<file path="src/rtl/seq_detect_fsm.sv">
// Serial pattern detector: W-bit shift history with fill tracking, Mealy/Moore match flags
// and a saturating match counter. Overlapping or non-overlapping detection is a parameter.
module seq_detect_fsm #(
    parameter int unsigned W       = 4,
    parameter logic [W-1:0] PATTERN = W'(4'b1011),
    parameter bit          OVERLAP = 1'b1,
    parameter int unsigned CNT_W   = 8
) (
    input  logic                     clk,
    input  logic                     rst_n,
    input  logic                     en,
    input  logic                     clr,
    input  logic                     x,
    output logic [W-1:0]             y,
    output logic [$clog2(W+1)-1:0]   fill,
    output logic                     z_mealy,
    output logic                     z_moore,
    output logic [CNT_W-1:0]         match_cnt,
    output logic                     cnt_sat
);

    localparam int unsigned FW = $clog2(W + 1);

    logic [W-1:0]     y_q, y_d;
    logic [FW-1:0]    fill_q, fill_d;
    logic             z_moore_q, z_moore_d;
    logic [CNT_W-1:0] cnt_q, cnt_d;
    logic [W-1:0]     window;
    logic             hit;

    // Candidate window includes the bit being sampled now.
    always_comb begin
        window = {y_q[W-2:0], x};
        hit    = en & ~clr & (fill_q >= FW'(W - 1)) & (window == PATTERN);
    end

    // Next-state: clear wins over enable; non-overlap restarts fill on a hit.
    always_comb begin
        y_d       = y_q;
        fill_d    = fill_q;
        z_moore_d = hit;
        cnt_d     = cnt_q;
        if (clr) begin
            y_d       = '0;
            fill_d    = '0;
            z_moore_d = 1'b0;
            cnt_d     = '0;
        end else if (en) begin
            y_d = window;
            if (fill_q == FW'(W)) begin
                fill_d = fill_q;
            end else begin
                fill_d = fill_q + FW'(1);
            end
            if (hit) begin
                if (!OVERLAP) begin
                    fill_d = '0;
                end
                if (cnt_q != {CNT_W{1'b1}}) begin
                    cnt_d = cnt_q + CNT_W'(1);
                end
            end
        end
    end

    always_ff @(posedge clk or negedge rst_n) begin
        if (!rst_n) begin
            y_q       <= '0;
            fill_q    <= '0;
            z_moore_q <= 1'b0;
            cnt_q     <= '0;
        end else begin
            y_q       <= y_d;
            fill_q    <= fill_d;
            z_moore_q <= z_moore_d;
            cnt_q     <= cnt_d;
        end
    end

    assign y         = y_q;
    assign fill      = fill_q;
    assign z_mealy   = hit;
    assign z_moore   = z_moore_q;
    assign match_cnt = cnt_q;
    assign cnt_sat   = &cnt_q;

endmodule

</file>
<file path="config.mk">
export PLATFORM = asap7
export DESIGN_NAME = seq_detect_fsm
export DESIGN_NICKNAME = d
export VERILOG_FILES = /design/src/rtl/seq_detect_fsm.sv
export SDC_FILE = /design/constraint.sdc
export NUM_CORES = 1
export LEC_CHECK = 0
export ABC_AREA = 1
export ABC_CLOCK_PERIOD_IN_PS = 330
export BUFFER_PORTS_ARGS = -buffer_cell BUFx4_ASAP7_75t_R
export CAP_MARGIN = 20
export CORE_MARGIN = 1
export CORE_UTILIZATION = 40
export CORNER = WC
export CTS_CLUSTER_DIAMETER = 30
export CTS_CLUSTER_SIZE = 14
export DETAILED_ROUTE_END_ITERATION = 8
export PLACE_DENSITY = 0.7
export SLEW_MARGIN = 0
export SYNTH_ARGS = -nofsm -noshare
export SYNTH_HDL_FRONTEND = slang
export SYNTH_SLANG_ARGS = --single-unit
</file>
<file path="constraint.sdc">
# times in ps, capacitances in fF
create_clock -name clk -period 330 [get_ports clk]
set_input_delay 33 -clock clk [delete_from_list [all_inputs] [get_ports clk]]
set_output_delay 33 -clock clk [all_outputs]
set_load 3 [all_outputs]
</file>
Yosys cells after proc, flatten, opt, wreduce, memory -nomap -nowiden

Cells that the tools add are included.

Bits in registers: 16
Bits of input ports: 5
Output and inout bits: 18

Add/sub/neg operators: 2
$lt $le $gt $ge: 1
Equal/unequal tests: 4
Mux-type cells: 10
Bitwise logic cells: 4
Reductions and logical operators: 6

Operators by type and width:

| cell                                                 | count |
|---|---|
| 2-to-1 mux 8 bit                                     | 4 |
| 2-to-1 mux 3 bit                                     | 3 |
| adder 8 x 1 -> 8 bit (second input constant)         | 1 |
| 2-to-1 mux 4 bit                                     | 2 |
| inequality test 8 bit (second input constant)        | 1 |
| AND reduction 8 bit                                  | 1 |
| nonzero test 2 bit                                   | 3 |
| == test 4 bit (second input constant)                | 1 |
| adder 3 x 1 -> 3 bit (second input constant)         | 1 |
| bitwise AND 1 bit                                    | 3 |
| == test 3 bit (second input constant)                | 1 |
| >= comparator 3 x 2 -> 1 bit (second input constant) | 1 |
| AND reduction 3 bit                                  | 1 |
| inequality test 2 bit (second input constant)        | 1 |
| AND reduction 2 bit                                  | 1 |
| 2-to-1 mux 1 bit                                     | 1 |
| inverter 1 bit                                       | 1 |

Logic depth before layout (Yosys ltp)

Gate-level depths: netlist of run 1.

Word-level depth: 7
Gate-level depth with buffers: 8
Gate-level depth less buffers: 8

Worst setup path after synthesis of run 1

OpenSTA, ideal clock, no wires.

Path type: reg2reg
From: register cnt_q[1] (netlist: match_cnt[1])
To: register cnt_q[4] (netlist: match_cnt[4])
Arrival time: 306.6 ps
Data required time: 294.5 ps
Setup slack: -12.1 ps
Cell stages (with the launch flop): 7
Period minus slack after synthesis: 342.1 ps
Cell sequence: DFFASRHQNx1 NOR2x2 NAND2x2 NOR3x2 NOR2x2 AOI21x1 NOR2x2

Word-level cells in the longest chain between the ends: 5
Elaborated cells on any way between the ends: 8
Those cells by class: add/sub: 1; eq/ne: 1; mux: 4; reduce/logical: 2

RTL lines:

| item                   | RTL line | text |
|---|---|---|
| start, declared        | 27       | `logic [CNT_W-1:0] cnt_q, cnt_d;` |
| start signal, assigned | 76       | `cnt_q <= cnt_d;` |
| adder 8 x 1 -> 8 bit   | 60       | `cnt_d = cnt_q + CNT_W'(1);` |
| 2-to-1 mux 8 bit       | 59       | `if (cnt_q != {CNT_W{1'b1}}) begin` |
| 2-to-1 mux 8 bit       | 55       | `if (hit) begin` |
| 2-to-1 mux 8 bit       | 48       | `end else if (en) begin` |
| 2-to-1 mux 8 bit       | 43       | `if (clr) begin` |

Parallel ways exist; a longest one is shown, timed or not. The select of a mux whose other input is x is not followed.
A chain may end at the register's enable or synchronous reset.

Worst setup path in the final report of run 1

From: register y_q[1] (netlist: y[1])
To: register cnt_q[6] (netlist: match_cnt[6])

Word-level cells in the longest chain between the ends: 4

RTL lines:

| item                          | RTL line | text |
|---|---|---|
| start, declared               | 24       | `logic [W-1:0] y_q, y_d;` |
| start signal, assigned        | 73       | `y_q <= y_d;` |
| == test 4 bit                 | 34       | `hit = en & ~clr & (fill_q >= FW'(W - 1)) & (window == PATTERN);` |
| bitwise AND 1 bit             | 34       |  |
| nonzero test 2 bit (no line)  | -        |  |
| AND reduction 3 bit (no line) | -        |  |

Every way passes these cells.

==> impl_metrics.tcl, run 1 <==
set metrics [dict create \
    status "finished, violations left" \
    violations "setup timing" \
    final-setup-viol-count 1 \
    synthesis.area_um2 14.6 \
    worst_pin_slew_ps 107 \
    rows 22 \
    grt_pass1_wl_um 462 \
    start_util_pct 41.0 \
    yosysTopAreaCell "DFFASRHQNx1" \
    vias_per_cell 4.87 \
    remaining_drc_errors 0 \
    die_w_um 8.04 \
    cts_buffer_depth 2 \
    rr_worst_depth 8 \
    synth_top_area_share_pct 41.6 \
    setup_slack_ps -0.687 \
    cp.buffers_inverters 2 \
    holdCritPathClass "input pin to flop" \
    rsz0062_at_grt "yes" \
    crit_family "flip-flops" \
    report.final.slew_viol_count 0 \
    r2r_start "y[1]" \
    worstPathCellList "INVx3, NOR2x2, NAND2x2, NOR2x2, BUFx6f, OAI21x1, NAND2x2, OAI21x1" \
    critical_path_class "flop to flop" \
    drt-total-wl_um 257 \
    syn_inst 106 \
    clkSlewWorstSetupHoldPaths_ps 39 \
    synth-seq-cells 16 \
    min_to "y[0]" \
    final_cell_mix "BUFx2 (23), BUFx4 (19), INVx1 (17), DFFASRHQNx1 (16), TIEHIx1 (16)" \
    peakVddDrop_mv 1.33 \
    routedWlPerCell_um 1.20 \
    io_buffer_count 22 \
    syn_area_per_cell_um2 0.138 \
    worst_hold_path.num_cells 3 \
    crit_arrival_ps 363 \
    endpoint_kind "flop" \
    power.total_uw 103 \
    wl_m2_um 87 \
    crit_cells 8 \
    powerDensity_nw_per_um2 4860 \
    cts_root_buf "BUFx2" \
    leakage_uw 0.282 \
    worstPathRequired_ps 363 \
    die_area_um2 64.6 \
    final_nets 178 \
    stdcell_area_um2 21.1 \
    clkSinkCount 16 \
    ys_seq_area_share_pct 41.6 \
    synth_warnings 1 \
    hold_start "clr" \
    coreArea_um2 35.6 \
    drtIter0Drc 29 \
    track_usage_pct 5.52 \
    max_clock_freq_mhz 3020 \
    ys_top_cells_by_area "DFFASRHQNx1 (42%), NAND2x1 (6.6%), OAI21x1 (6.4%)" \
    grt_max_degree 17 \
    numCtsBuffers 3 \
    insertion_delay_ps 62 \
    relSlewSlack_pct 66.6 \
    post-route-util_pct 59.2 \
    dr_wl_m3_um 141 \
    crit_start "y[1]" \
    cp-start-kind "flop" \
    num_antenna_cells 0 \
    post-place-ws_ps 8.35 \
    cts_tree "built" \
    first_pass_iters 2 \
    grt_pass1_vias 1106 \
    num_vias 1048 \
    rr_endpoint "match_cnt[6]" \
    finalHoldViolCount 0 \
    areaGrowthSynthToFinish_pct 44.6 \
    detail-route-antenna-nets 0 \
    r2r_setup_slack_ps -0.7 \
    htreeDepth 1 \
    fin_crit_sh_pct 100 \
    drive_gt1_share_pct 46.8 \
    wl_m4_um 22 \
    min_period_ps 331 \
    cp_slowest_cell "DFFASRHQNx1" \
    clock-skew-final_ps 4.58 \
    final_common_cell "BUFx2" \
    hpwl_um 207 \
    cap_violations 0 \
    synthDistinctLibCells 20 \
    cp_max_fo 6 \
    critPathMaxStageDelay_ps 105 \
    grt_remaining_overflow 0 \
    die_h_um 8.04 \
    place.gp.congestion 0.502 \
    ios 23 \
    placed_area_um2 19.6 \
]
[where the power goes]
group / leakage (uW) / internal, uW / total [uW] / switching, uW
logic: 0.248 / 20.9 / 45.2 / 24.1
clock network: 0.00283 / 7.33 / 19.9 / 12.5
registers: 0.0304 / 34.1 / 37.4 / 3.35
total: 0.282 / 62.3 / 103 / 40.0
[worst register-to-register path, stage by stage, from the launching register on]
cell         delay, ps
DFFASRHQNx1        105
INVx3               22
NOR2x2              18
NAND2x2             26
NOR2x2              24
BUFx6f              30
OAI21x1             18
NAND2x2             33
OAI21x1             25
[per-stage QoR]
stage	setup TNS [ps]	cells	hold slack, ps
2_1_floorplan	-46.7	121	4.75
5_1_grt	-90.8	215	26.5
3_5_place_dp	0	199	47.1
4_1_cts	-11.9	213	25.1
3_3_place_gp	0	199	47.0
6_report	-0.687	215	26.2
[flip-flops by register name, summed over array words and instances, names as in the netlist]
register / count
match_cnt: 8
y: 4
fill: 3
z_moore: 1
[how the worst max path moves through the flow]
| stage | end | slack [ps] |
|---|---|---|
| after floorplan | match_cnt[4] | -10 |
| after global placement | match_cnt[6] | 13 |
| after detailed placement | match_cnt[6] | 8 |
| after CTS | cnt_sat | -6 |
| after global routing | match_cnt[1] | -13 |
| final | match_cnt[6] | -0.7 |
[final cells by class]
type,instances,area (um^2)
timing repair buffer,47,4.33
tie,16,0.700
multi-input combinational,64,7.26
clock buffer,3,0.219
inverter,25,1.22
sequential,16,6.07
tap,44,1.28
fill,207,14.5
[layer usage]
layer / vias up / share of wire [%] / global-route usage (%)
M4: 10 / 8.6 / 2.33
M2: 559 / 34 / 10.5
M3: 44 / 55 / 12.2
M5: 0 / 1.9 / 1.72
M7: - / 0 / 0
M1: 435 / - / -
M6: 0 / 0 / 0
[cells by family after synthesis]
kind of cell	Yosys count	synth area share (%)
AO/OA/AOI/OAI	22	16.2
XOR/XNOR	4	4.40
buffers and inverters	25	8.30
flip-flops	16	41.6
other	1	0.300
AND/OR/NAND/NOR	38	29.2
[cell usage after synthesis (all sizes together)]
| library cell | count |
|---|---|
| OR3 | 1 |
| AND2 | 5 |
| XOR2 | 4 |
| NOR3 | 1 |
| AO21 | 7 |
| OAI22 | 1 |
| INV | 25 |
| NAND3 | 2 |
| NAND2 | 15 |
| DFFASRHQN | 16 |
| AND3 | 3 |
| OA21 | 2 |
| NOR2 | 11 |
| AOI21 | 4 |
| OAI21 | 8 |
| TIEHI | 1 |
[what timing repair did]
item                       CTS  global route
setup buffers                9             2
pin swaps                    7             3
gates resized for setup      3             7
setup endpoints to repair    3            12
hold endpoints to repair    16             0
hold buffers                 2             0
gates cloned                 0             0
Note: power is estimated with default switching activity, not from simulation.
==> run 2, diff against run 1 <==
--- a/config.mk
+++ b/config.mk
@@ -10,12 +10,12 @@
 export BUFFER_PORTS_ARGS = -buffer_cell BUFx4_ASAP7_75t_R
 export CAP_MARGIN = 20
 export CORE_MARGIN = 1
-export CORE_UTILIZATION = 40
+export CORE_UTILIZATION = 49
 export CORNER = WC
 export CTS_CLUSTER_DIAMETER = 30
 export CTS_CLUSTER_SIZE = 14
 export DETAILED_ROUTE_END_ITERATION = 8
-export PLACE_DENSITY = 0.7
+export PLACE_DENSITY = 0.81
 export SLEW_MARGIN = 0
 export SYNTH_ARGS = -nofsm -noshare
 export SYNTH_HDL_FRONTEND = slang
==> run 2 against run 1 <==
Net effect: the run still ends with setup timing unresolved; clock power rose by 51%; sequential share of layout area down 0.55 points; register-to-register slack got worse by 11 ps; cell count down 2.3%; count of clock-buffer cells in the layout up 1; clock skew is 0.55 ps higher; largest cell class unchanged; largest power group unchanged.
==> impl_metrics.tcl, run 2 (same netlist as run 1, synthesis figures left out) <==
set metrics [dict create \
    status "finished, violations left" \
    violations "setup timing" \
    wl_m4_um 21 \
    vias_per_cell 5.26 \
    die_h_um 7.45 \
    placed_area_um2 19.4 \
    io_buffer_count 22 \
    worst_pin_slew_ps 110 \
    clkSinkCount 16 \
    clkSlewWorstSetupHoldPaths_ps 46 \
    cts_root_buf "BUFx2" \
    largest_reg_flops 8 \
    areaGrowthSynthToFinish_pct 47.4 \
    fin_crit_sh_pct 105 \
    worstPathCellList "INVx3, NOR2x2, NAND2x2, NOR2x2, BUFx6f, BUFx6f" \
    grt_pass1_vias 1066 \
    critical_path_class "flop to output pin" \
    cp_slowest_cell "DFFASRHQNx1" \
    hpwl_um 198 \
    numCtsBuffers 3 \
    first_pass_iters 2 \
    htreeDepth 1 \
    grt_remaining_overflow 0 \
    track_usage_pct 6.62 \
    rsz0062_at_grt "yes" \
    holdCritPathClass "input pin to flop" \
    setup_slack_ps -17.3 \
    final_cell_mix "BUFx2 (20), BUFx4 (17), DFFASRHQNx1 (16), TIEHIx1 (16), INVx1 (15)" \
    setup_tns_ps -82.1 \
    peakVddDrop_mv 4.17 \
    final-setup-viol-count 9 \
    cp.buffers_inverters 3 \
    ios 23 \
    endpoint_kind "output pin" \
    finalHoldViolCount 0 \
    hold_slack_ps 23.0 \
    cap_violations 0 \
    final_cells 210 \
    worstPathRequired_ps 297 \
    num_antenna_cells 0 \
    rows 19 \
    insertion_delay_ps 66 \
    final_common_cell "BUFx2" \
    cts_buffer_depth 2 \
    crit_arrival_ps 314 \
    relSlewSlack_pct 65.8 \
    drive_gt1_share_pct 48.8 \
    drt-total-wl_um 281 \
    die_area_um2 55.6 \
    num_vias 1105 \
    placedCellCount 192 \
    grt_pass1_wl_um 486 \
    report.final.slew_viol_count 0 \
    max_clock_freq_mhz 2880 \
    cp_max_fo 2 \
    clock-skew-final_ps 5.13 \
    drtIter0Drc 14 \
    wl_m2_um 103 \
    remaining_drc_errors 0 \
    coreArea_um2 27.7 \
    r2r_setup_slack_ps -12 \
    routedWlPerCell_um 1.34 \
    cp-start-kind "flop" \
    grt_max_degree 17 \
    detail-route-antenna-nets 0 \
    start_util_pct 52.6 \
    leakage_uw 0.302 \
    critPathMaxStageDelay_ps 107 \
    cts_tree "built" \
    final_nets 178 \
    place.gp.congestion 0.484 \
    crit_family "flip-flops" \
    powerDensity_nw_per_um2 5250 \
    stdcell_area_um2 21.5 \
    min_period_ps 347 \
    dr_wl_m3_um 145 \
    die_w_um 7.45 \
]
[run 2: cell types whose count changed in the layout (fill, tap and decap cells not counted)]
cell / change
BUFx6f: +4
NAND3x1: -1
BUFx8: +1
BUFx4: -2
BUFx2: -3
INVx1: -2
BUFx3: +1
INVx2: +2
NAND3x2: +1
[run 2: path summary, 6_finish.rpt]
path                              start            to  depth (start not counted)
hold / removal                      clr          y[0]                          3
max in group asynchronous         rst_n       fill[0]                          3
min in group asynchronous         rst_n       fill[1]                          3
setup reg to reg           match_cnt[3]  match_cnt[4]                          7
setup / recovery                   y[1]       z_mealy                          6
hold reg to reg                    y[3]          y[3]                          2
[run 2: area by class of cell]
type                       instances  area [um^2]
tap                               38         1.11
sequential                        16         6.07
timing repair buffer              47         4.58
multi-input combinational         64         7.39
clock buffer                       4        0.394
inverter                          25         1.25
fill                             116         6.21
tie                               16        0.700
[run 2: power breakdown]
part / internal (uW) / switching (uW) / total [uW]
clock: 15.3 / 14.8 / 30.0
sequential: 34.0 / 3.03 / 37.1
combinational: 21.3 / 24.1 / 45.7
total: 70.6 / 41.9 / 113
[run 2: worst register-to-register path: stages (launching register included)]
cell	delay, ps
DFFASRHQNx1	110
NOR2x2	33
NAND2x2	34
NOR3x2	28
BUFx6f	33
NOR2x2	30
AOI21x1	32
NOR2x2	17
[run 2: stage by stage]
stage                     power, uW  util (%)  setup slack (ps)
after floorplan                65.4         -             -9.65
final                           113      77.6             -17.3
after global placement         80.0      70.0              12.5
after CTS                       111      75.6             -22.1
after global routing            117      77.6             -29.0
after detailed placement       80.3      70.0              7.89
[run 2: per-layer routing]
metal  GRT usage (%)  share of wire [%]  vias to the layer above
M4              2.32                7.5                       17
M3              13.1                 52                       56
M7                 0                  0                        -
M5              2.22                4.3                        0
M6                 0                  0                        0
M2              14.7                 37                      597
M1                 -                  -                      435
[run 2: repair_timing]
item / 4_1_cts / 5_1_grt
hold buffers: 2 / 0
setup buffers: 10 / 3
hold endpoints to repair: 16 / 0
setup endpoints to repair: 3 / 15
resized for setup: 13 / 12
pin swaps: 7 / 14
==> run 3, diff against run 2 <==
--- a/config.mk
+++ b/config.mk
@@ -5,12 +5,13 @@
 export SDC_FILE = /design/constraint.sdc
 export NUM_CORES = 1
 export LEC_CHECK = 0
-export ABC_AREA = 1
+export ABC_AREA = 0
 export ABC_CLOCK_PERIOD_IN_PS = 330
 export BUFFER_PORTS_ARGS = -buffer_cell BUFx4_ASAP7_75t_R
 export CAP_MARGIN = 20
+export CORE_ASPECT_RATIO = 1.4
 export CORE_MARGIN = 1
-export CORE_UTILIZATION = 49
+export CORE_UTILIZATION = 48
 export CORNER = WC
 export CTS_CLUSTER_DIAMETER = 30
 export CTS_CLUSTER_SIZE = 14
==> run 3 against run 2 <==
Net effect: the run still ends with setup timing unresolved; critical path type unchanged; count of clock-buffer cells in the layout is the same; via count shrank 0.72%; clock skew shrank 0.25 ps; maximum frequency shrank 13%; sequential power is 25% lower.
==> impl_metrics.tcl, run 3 <==
set metrics [dict create \
    status "finished, violations left" \
    violations "setup timing" \
    synthSimpleGateAreaFrac_pct 21.8 \
    max_clock_freq_mhz 2500 \
    r2r_setup_slack_ps -67 \
    synthDistinctLibCells 28 \
    r2r_start "y[0]" \
    ys_async_sr_fraction_pct 100 \
    syn_area_per_cell_um2 0.137 \
    combPwrFrac_pct 22.3 \
    power.internal_uw 50.7 \
    seqPwrFrac_pct 37.7 \
    ios 23 \
    drive_gt1_share_pct 54.2 \
    cts_root_buf "BUFx2" \
    post-route-util_pct 79.4 \
    hpwl_um 206 \
    grt_remaining_overflow 0 \
    synth_flop_cell "DFFASRHQNx1" \
    fin_crit_sh_pct 121 \
    grt_pass1_vias 1119 \
    drtIter0Drc 8 \
    synth_comb_area_leader "simple AND/OR/NAND/NOR gates" \
    crit_start "fill[0]" \
    finalHoldViolCount 0 \
    die_h_um 8.12 \
    wl_m2_um 86 \
    dr_wl_m3_um 163 \
    synth_warnings 1 \
    final_common_cell "BUFx2" \
    cts_tree "built" \
    htreeDepth 1 \
    worst_pin_slew_ps 108 \
    synth_compound_area_share_pct 16.9 \
    numCtsBuffers 3 \
    detail-route-antenna-nets 0 \
    num_antenna_cells 0 \
    peakVddDrop_mv 2.04 \
    leakage_uw 0.294 \
    synth_top_area_share_pct 47.2 \
    setup_tns_ps -726 \
    cp-endpoint "z_mealy" \
    areaGrowthSynthToFinish_pct 58.4 \
    clkSinkCount 16 \
    grt_max_degree 17 \
    vias_per_cell 5.22 \
    coreArea_um2 25.7 \
    synthTopCellsByCount "INVx1 (17), DFFASRHQNx1 (16), OA211x2 (6)" \
    critical_path_class "flop to output pin" \
    track_usage_pct 6.95 \
    first_pass_iters 2 \
    synthesis.area_um2 12.9 \
    grt_pass1_wl_um 469 \
    crit_arrival_ps 367 \
    synth-seq-cells 16 \
    holdCritPathClass "input pin to flop" \
    power_frac_clock_pct 40.0 \
    insertion_delay_ps 65 \
    rsz0062_at_grt "yes" \
    final-setup-viol-count 16 \
    place.gp.congestion 0.511 \
    remaining_drc_errors 0 \
    die_area_um2 51.8 \
    setup_slack_ps -69.6 \
    clkSlewWorstSetupHoldPaths_ps 44 \
    start_util_pct 50.1 \
    worstPathRequired_ps 297 \
    num_vias 1097 \
    min_period_ps 400 \
    cap_violations 0 \
    routedWlPerCell_um 1.35 \
    synth_xor_area_share_pct 1.25 \
    io_buffer_count 22 \
    cp_max_fo 2 \
    regArea_um2 6.07 \
    final_nets 172 \
    wl_m4_um 23 \
    relSlewSlack_pct 66.1 \
    drt-total-wl_um 283 \
    rows 22 \
    p_switching_uw 23.1 \
    ys_seq_area_share_pct 47.2 \
    switching_share_pct 31.2 \
    largest_reg_flops 8 \
    report.final.slew_viol_count 0 \
    powerDensity_nw_per_um2 3640 \
    ys_top_cells_by_area "DFFASRHQNx1 (47%), INVx1 (5.8%), OA211x2 (5.4%)" \
    cts_buffer_depth 2 \
    clock-skew-final_ps 4.88 \
    hold_start "clr" \
    endpoint_kind "output pin" \
    cp-start-kind "flop" \
    multi_input_area_um2 5.32 \
    syn_inst 94 \
    yosysTopAreaCell "DFFASRHQNx1" \
    die_w_um 6.37 \
    synthAdderAreaFrac_pct 0 \
    fillCellCount 133 \
    synth.most_common_cell "INVx1" \
    rr_worst_depth 6 \
    power.total_uw 74.1 \
    rr_endpoint "match_cnt[5]" \
    final_cell_mix "BUFx2 (31), BUFx4 (19), DFFASRHQNx1 (16), TIEHIx1 (16), INVx1 (15)" \
]
## run 3: cell count changes after synthesis, moves of 4 or more
cell | previous run | this run
OAI21x1 | 8 | 1
NAND2x2 | 4 | 0
AO21x1 | 7 | 2
NOR2x2 | 6 | 0
BUFx2 | 0 | 5
INVx2 | 6 | 1
XOR2x2 | 4 | 0
OA211x2 | 0 | 6
NAND2x1 | 11 | 5
## run 3: final cells by class
cell class                      count  share of cell area [%]
Timing Repair Buffer               61                    27.8
Tap cell                           44                    6.30
Tie cell                           16                    3.44
Clock buffer                        4                    1.93
Sequential cell                    16                    29.8
Multi-Input combinational cell     50                    26.1
Inverter                           19                    4.58
## run 3: worst max-delay path, stage by stage, from the launching register on
cell,delay [ps]
DFFASRHQNx1,101
OA21x2,44
OR5x1,87
INVx4,19
BUFx6f,25
BUFx6f,23
## run 3: layer usage
layer	GRT usage, %	part of all wire (%)
M7	0	0
M2	12.5	30
M3	16.3	58
M6	0	0
M5	2.66	3.9
M4	1.93	8.1
## run 3: worst min path at each step
| stage | endpoint | slack [ps] | cells after the start |
|---|---|---|---|
| floorplan | fill[0] | 5 | 0 |
| global placement | match_cnt[6] | 46 | 1 |
| detailed placement | match_cnt[7] | 47 | 1 |
| CTS | match_cnt[7] | 20 | 3 |
| global route | match_cnt[7] | 20 | 3 |
| finish | match_cnt[7] | 20 | 3 |
## run 3: stage by stage
stage	cells	hold WS (ps)	setup slack, ps	area, um^2
6_report	210	19.8	-69.6	20.4
5_1_grt	210	20.0	-81.6	20.4
4_1_cts	205	19.7	-67.2	19.8
3_5_place_dp	192	46.7	-59.4	18.3
3_3_place_gp	192	46.3	-51.8	18.3
2_1_floorplan	109	4.75	-69.0	13.7
## run 3: power by group through the flow
stage	logic, uW	registers [uW]	clock network (uW)
finish	16.5	27.9	29.6
global route	17.2	28.0	31.0
CTS	14.9	27.9	29.3
detailed placement	13.7	28.8	0
global placement	13.6	28.8	0
floorplan	8.01	29.1	0
## run 3: logic make-up after synthesis
logic type / after synthesis
xor+xnor: 1
compound gates: 19
flops: 16
simple gates: 30
other cells: 1
buf+inv: 27
## run 3: repair_timing
item / in CTS / in global routing
gates resized for setup: 17 / 7
endpoints found under the setup margin: 12 / 14
pin swaps: 15 / 0
endpoints found under the hold margin: 16 / 0
setup buffers: 7 / 7
hold buffers: 2 / 0
